$ cat config.mk
export PLATFORM = ihp-sg13g2
export DESIGN_NAME = sar_capture_flat
export DESIGN_NICKNAME = d
export VERILOG_FILES = /design/src/rtl/sar_capture_if.sv /design/src/rtl/sar_capture.sv /design/src/flat_wrapper.sv
export SDC_FILE = /design/constraint.sdc
export NUM_CORES = 1
export LEC_CHECK = 0
export ABC_AREA = 0
export BUFFER_PORTS_ARGS = -buffer_cell sg13g2_buf_2
export CELL_PAD_IN_SITES_DETAIL_PLACEMENT = 1
export CELL_PAD_IN_SITES_GLOBAL_PLACEMENT = 1
export CORE_ASPECT_RATIO = 0.6
export CORE_MARGIN = 20
export CORE_UTILIZATION = 35
export DETAILED_ROUTE_END_ITERATION = 8
export PLACE_DENSITY_LB_ADDON = 0.1
export SLEW_MARGIN = 20
export SYNTH_ARGS = -nofsm -noshare
export SYNTH_HDL_FRONTEND = slang
export SYNTH_SLANG_ARGS = --single-unit
$ cat constraint.sdc
create_clock -name clk -period 1.2 [get_ports clk]
set_input_delay 0.24 -clock clk [delete_from_list [all_inputs] [get_ports clk]]
set_output_delay 0.24 -clock clk [all_outputs]
set_load 0.005 [all_outputs]
$ cat src/rtl/sar_capture_if.sv
// Result port of sar_capture: averaged code with a valid/ready handshake.
// The capture block drives the master side; downstream logic takes the slave side.
interface sar_capture_if #(
    parameter int DW = 8
);
    logic [DW-1:0] out_data;
    logic          out_valid;
    logic          out_ready;

    modport master (
        output out_data,
        output out_valid,
        input  out_ready
    );

    modport slave (
        input  out_data,
        input  out_valid,
        output out_ready
    );
endinterface

$ cat src/rtl/sar_capture.sv
// SAR ADC receive end: synchronises the done strobe, averages 2^AVG_LOG2 codes and flags overrun/timeout.
// Define SAR_CAPTURE_TWOS_COMP_EN to treat codes as offset-binary and output signed two's-complement averages.
module sar_capture #(
    parameter int DW       = 8,
    parameter int AVG_LOG2 = 2,
    parameter int TIMEOUT  = 255
) (
    input  logic          clk,
    input  logic          rst,
    input  logic          en,
    input  logic          clr_flags,
    input  logic          adc_done,
    input  logic [DW-1:0] adc_data,
    sar_capture_if.master out_if,
    output logic          overrun,
    output logic          timeout,
    output logic          busy
);
    localparam int AW     = DW + AVG_LOG2;
    localparam int CW     = AVG_LOG2 + 1;
    localparam int N      = 1 << AVG_LOG2;
    localparam int TW     = $clog2(TIMEOUT + 1);
    localparam int SYNC_N = 3;

    localparam logic [CW-1:0] CNT_LAST = CW'(N - 1);
    localparam logic [TW-1:0] TCNT_LIM = TW'(TIMEOUT - 1);

    typedef enum logic [1:0] {IDLE, ACC, OUT} state_t;

    state_t              state_reg;
    logic [SYNC_N-1:0]   sync_reg;
    logic [AW-1:0]       acc_reg;
    logic [CW-1:0]       cnt_reg;
    logic [TW-1:0]       tcnt_reg;
    logic [DW-1:0]       result_reg;

    logic                done_pulse;
    logic [AW-1:0]       code_ext;
    logic [AW-1:0]       base_acc;
    logic [CW-1:0]       base_cnt;
    logic [AW-1:0]       sum;
    logic [DW-1:0]       avg;
    logic                block_full;

    // Three-flop chain; the third stage only serves edge detection.
    generate
        for (genvar gi = 0; gi < SYNC_N; gi++) begin : g_sync
            if (gi == 0) begin : g_first
                always_ff @(posedge clk) begin
                    if (rst) sync_reg[gi] <= 1'b0;
                    else     sync_reg[gi] <= adc_done;
                end
            end else begin : g_chain
                always_ff @(posedge clk) begin
                    if (rst) sync_reg[gi] <= 1'b0;
                    else     sync_reg[gi] <= sync_reg[gi-1];
                end
            end
        end
    endgenerate

    assign done_pulse = sync_reg[1] & ~sync_reg[2];

`ifdef SAR_CAPTURE_TWOS_COMP_EN
    logic [DW-1:0] code_tc;
    assign code_tc  = {~adc_data[DW-1], adc_data[DW-2:0]};
    assign code_ext = AW'($signed(code_tc));
    assign avg      = DW'($signed(sum) >>> AVG_LOG2);
`else
    assign code_ext = AW'(adc_data);
    assign avg      = DW'(sum >> AVG_LOG2);
`endif

    // In OUT the running sum is already cleared, so a pulse there starts a fresh block.
    assign base_acc   = (state_reg == ACC) ? acc_reg : '0;
    assign base_cnt   = (state_reg == ACC) ? cnt_reg : '0;
    assign sum        = base_acc + code_ext;
    assign block_full = (base_cnt == CNT_LAST);

    always_ff @(posedge clk) begin
        if (rst) begin
            state_reg        <= IDLE;
            acc_reg          <= '0;
            cnt_reg          <= '0;
            tcnt_reg         <= '0;
            result_reg       <= '0;
            out_if.out_data  <= '0;
            out_if.out_valid <= 1'b0;
            overrun          <= 1'b0;
            timeout          <= 1'b0;
            busy             <= 1'b0;
        end else begin
            if (out_if.out_valid && out_if.out_ready)
                out_if.out_valid <= 1'b0;
            // Set events below are later in the block and override this clear.
            if (clr_flags) begin
                overrun <= 1'b0;
                timeout <= 1'b0;
            end

            case (state_reg)
                IDLE: begin
                    acc_reg  <= '0;
                    cnt_reg  <= '0;
                    tcnt_reg <= '0;
                    if (en) begin
                        state_reg <= ACC;
                        busy      <= 1'b1;
                    end
                end

                ACC: begin
                    if (!en) begin
                        state_reg <= IDLE;
                        busy      <= 1'b0;
                        acc_reg   <= '0;
                        cnt_reg   <= '0;
                        tcnt_reg  <= '0;
                    end else if (done_pulse) begin
                        tcnt_reg <= '0;
                        if (block_full) begin
                            result_reg <= avg;
                            state_reg  <= OUT;
                            busy       <= 1'b0;
                            acc_reg    <= '0;
                            cnt_reg    <= '0;
                        end else begin
                            acc_reg <= sum;
                            cnt_reg <= cnt_reg + CW'(1);
                        end
                    end else if (tcnt_reg == TCNT_LIM) begin
                        timeout  <= 1'b1;
                        acc_reg  <= '0;
                        cnt_reg  <= '0;
                        tcnt_reg <= '0;
                    end else begin
                        tcnt_reg <= tcnt_reg + TW'(1);
                    end
                end

                OUT: begin
                    if (!out_if.out_valid || out_if.out_ready) begin
                        out_if.out_data  <= result_reg;
                        out_if.out_valid <= 1'b1;
                    end else begin
                        overrun <= 1'b1;
                    end
                    tcnt_reg <= '0;
                    if (en && done_pulse && block_full) begin
                        // Only reachable in pass-through mode: one sample is a whole block.
                        result_reg <= avg;
                        state_reg  <= OUT;
                        busy       <= 1'b0;
                        acc_reg    <= '0;
                        cnt_reg    <= '0;
                    end else if (en) begin
                        state_reg <= ACC;
                        busy      <= 1'b1;
                        acc_reg   <= done_pulse ? sum : '0;
                        cnt_reg   <= done_pulse ? CW'(1) : '0;
                    end else begin
                        state_reg <= IDLE;
                        busy      <= 1'b0;
                        acc_reg   <= '0;
                        cnt_reg   <= '0;
                    end
                end

                default: begin
                    state_reg <= IDLE;
                    busy      <= 1'b0;
                end
            endcase
        end
    end
endmodule

$ cat src/flat_wrapper.sv
// flat-port wrapper written by rule: the top's interface ports become plain ports
module sar_capture_flat 
#(
    parameter int DW       = 8,
    parameter int AVG_LOG2 = 2,
    parameter int TIMEOUT  = 255
)
  (clk, rst, en, clr_flags, adc_done, adc_data, overrun, timeout, busy, out_if_out_data, out_if_out_valid, out_if_out_ready);
  sar_capture_if #(.DW(DW)) out_if_i ();
  input  logic clk;
  input  logic rst;
  input  logic en;
  input  logic clr_flags;
  input  logic adc_done;
  input  logic [DW-1:0] adc_data;
  output logic overrun;
  output logic timeout;
  output logic busy;
  output wire logic [$bits(out_if_i.out_data)-1:0] out_if_out_data;
  output wire logic [$bits(out_if_i.out_valid)-1:0] out_if_out_valid;
  input wire logic [$bits(out_if_i.out_ready)-1:0] out_if_out_ready;
  assign out_if_out_data = out_if_i.out_data;
  assign out_if_out_valid = out_if_i.out_valid;
  assign out_if_i.out_ready = out_if_out_ready;
  sar_capture #(.DW(DW), .AVG_LOG2(AVG_LOG2), .TIMEOUT(TIMEOUT)) u_core (.clk(clk), .rst(rst), .en(en), .clr_flags(clr_flags), .adc_done(adc_done), .adc_data(adc_data), .out_if(out_if_i), .overrun(overrun), .timeout(timeout), .busy(busy));
endmodule
==> key figures <==
Clocking
  – Insertion delay to the later sink of the worst-skew pair: 0.18 ns
  – CTS tree: built
  – CTS H-tree lvls: 3
  – CTS Buf Count: 9
  – Sink Count: 45
  – Clk buf depth: 2
  – Hold buffer count at cts: 0
  – Clock slew at reported path FFs: 0.03 ns
  – Root Driver: buf_8

Global routing
  – Initial antenna violation count: 0
  – Largest net degree at the start of global routing: 9
  – Total track usage: 6.04%
  – Number of global-route vias before repair: 2,857
  – Global route overflow: 0
  – First-pass GRT wire length: 17,200 um

Detailed routing
  – Metal2 WL: 5410 um
  – Post-route DRC: 0
  – Starting DRT DRC Count: 97
  – WL Metal3: 5560 um
  – DR WL Metal4: 119 um
  – WL/cell: 22.6 um
  – Top Metal Used: Metal4
  – DRT Wirelength: 11,100 um
  – Via Count: 2,635
  – DRT Pass-1 Iters: 4
  – Vias per inst: 5.37
  – DRT antenna net count: 0

Cells and area
  – ANT cells: 0
  – Largest register FFs: 10
  – Layout area overhead: 36.2%
  – Share of cells above drive strength 1: 19.8%
  – Final instance area: 0.00646 mm^2
  – FF+latch area: 0.00222 mm^2
  – Final design utilization: 49.6%
  – Multi-input gate area: 0.00250 mm^2
  – Most frequent cells in the layout: buf_1, nand2_1, tiehi
  – Fill cells: 954
  – Commonest non-fill, non-tap cell in the layout: buf_1
  – NumNets Final: 500

Timing
  – Fmax: 709 MHz
  – Final Hold Viols: 0
  – Final Worst Setup Slack: -0.210 ns
  – # setup viols final: 23
  – Max-slew violations: 0
  – Clock Skews: 0.00290 ns
  – Rel. slew slack: 90.3%
  – Fin crit period: 1.41 ns
  – Max-fanout violation count: 0
  – Setup_tns: -1.98 ns
  – Least-Margin Pin Slew: 0.244 ns
  – RSZ-0062 raised after global routing: true
  – Fin crit share: 117%

Die
  – Rows: 23
  – Initial Util: 36.4%
  – Die extent in y: 130 um
  – Tap Count: 0
  – # IOs: 26
  – Die X-Extent: 190 um
  – Full die area: 0.0248 mm^2
  – Placeable Area: 0.0130 mm^2

Pwr
  – Worst VDD drop: 0.0140 V
  – Leakage: 388 nW
  – PwrDens: 499 mW/mm^2
  – Total power: 3.22 mW

Run status
  – Failing checks: negative setup slack
  – Outcome: complete, but fails checks

Yosys
  – Largest cells by area after synthesis: dfrbpq_1, nand2_1, o21ai_1
  – Seq/Total Area, Yosys: 46.5%
  – Yosys cell types: 33
  – Post-synth top area cell: dfrbpq_1
  – Avg Cell Area, Syn: 15.1 um^2
  – Synth top area share: 46.5%
  – Post-Syn Instances: 315
  – Post-synthesis register bit count: 45
  – Warnings from Yosys: 1
  – Post-Syn Area: 0.00474 mm^2

Setup path
  – R2R depth: 9
  – RR Startpoint: u_core.state_reg[1]
  – Setup crit end kind: flip-flop
  – R2R Setup Slk: -0.21 ns
  – FF-to-FF End: u_core.acc_reg[8]
  – Critical path arrival: 1.47 ns
  – Maximum fanout along the worst path: 4
  – Startpoint types: flip-flop
  – CP Class: reg2reg
  – CP required: 1.26 ns

Placement
  – Post-DP Area: 0.00589 mm^2
  – PortBufs: 25
  – RePlAce Congestion: 0.478
  – Post-DP HPWL: 8780 um
  – Dpl ws: -0.302 ns

Min path
  – WHS Path Cells: 2
  – Hold wc startpoint: adc_done
  – Hold EP: u_core.sync_reg[0]
  – Class of the worst hold path: in2reg

Run
  – Max-cap violations: 0
worst max-delay path by stage:
stage | start | endpoint | slack [ns] | depth (start not counted)
floorplan | adc_data[1] | u_core.result_reg[6] | -0.11 | 8
global placement | adc_data[1] | u_core.result_reg[6] | -0.26 | 9
detailed placement | adc_data[4] | u_core.acc_reg[8] | -0.30 | 9
CTS | u_core.state_reg[1] | u_core.acc_reg[8] | -0.20 | 8
global route | u_core.state_reg[1] | u_core.acc_reg[8] | -0.28 | 9
finish | u_core.state_reg[1] | u_core.acc_reg[8] | -0.21 | 9
layout make-up:
type	count	area share, %
sequential	45	34.4
tie	45	5.06
clock inverter	3	0.253
multi-input combinational	250	38.8
clock buffer	13	3.74
timing repair buffer	126	17.1
inverter	9	0.758
cell families after synthesis:
group	after synthesis	synth area share [%]
xor gates and xnor gates	19	5.82
muxes	3	1.15
buffers and inverters	19	2.83
other	1	0.153
and+or+nand+nor	157	28.9
DFF	45	46.5
AOI/OAI and AO/OA	71	14.7
where the power goes:
part	switching, mW	internal, mW
Sequential	0.00273	2.04
Combinational	0.104	0.0673
Clock	0.414	0.596
layer usage:
metal / GRT usage (%) / up-vias
Metal5: 0 / -
Metal4: 0 / 0
Metal3: 11.3 / 31
Metal2: 12.9 / 1182
Metal1: - / 1422
critical path, stage by stage (launching register included):
cell      delay, ns
dfrbpq_2       0.19
nand2b_2       0.14
nor4_2         0.15
a21o_2         0.17
buf_2          0.09
and2_2         0.11
a21oi_2        0.04
o21ai_1        0.16
o21ai_1        0.10
a21o_1         0.13
cells in the mapped netlist (all sizes together):
library cell,number
and3,1
inv,9
nand2,53
nand3b,4
nand4,9
nand3,13
o21ai,29
a21o,6
mux2,3
xnor2,13
xor2,6
nor2,31
a221oi,2
dfrbpq,45
nand2b,10
a21oi,28
nor3,10
nor4,5
and4,1
nor2b,7
or3,2
tiehi,1
buf,10
and2,6
a22oi,6
or2,5
what timing repair did:
| item | CTS | global route |
|---|---|---|
| setup buffers | 13 | 9 |
| gates resized for setup | 22 | 25 |
| gates cloned | 0 | 0 |
| endpoints found under the setup margin | 27 | 36 |
| pin swaps | 22 | 32 |
per-stage QoR:
| stage | instances | hold slack, ns |
|---|---|---|
| finish | 491 | 0.212 |
| global route | 491 | 0.203 |
| CTS | 486 | 0.203 |
| detailed placement | 458 | 0.253 |
| global placement | 458 | 0.248 |
| floorplan | 359 | 0.246 |
Power figures use the tool's default switching activity.
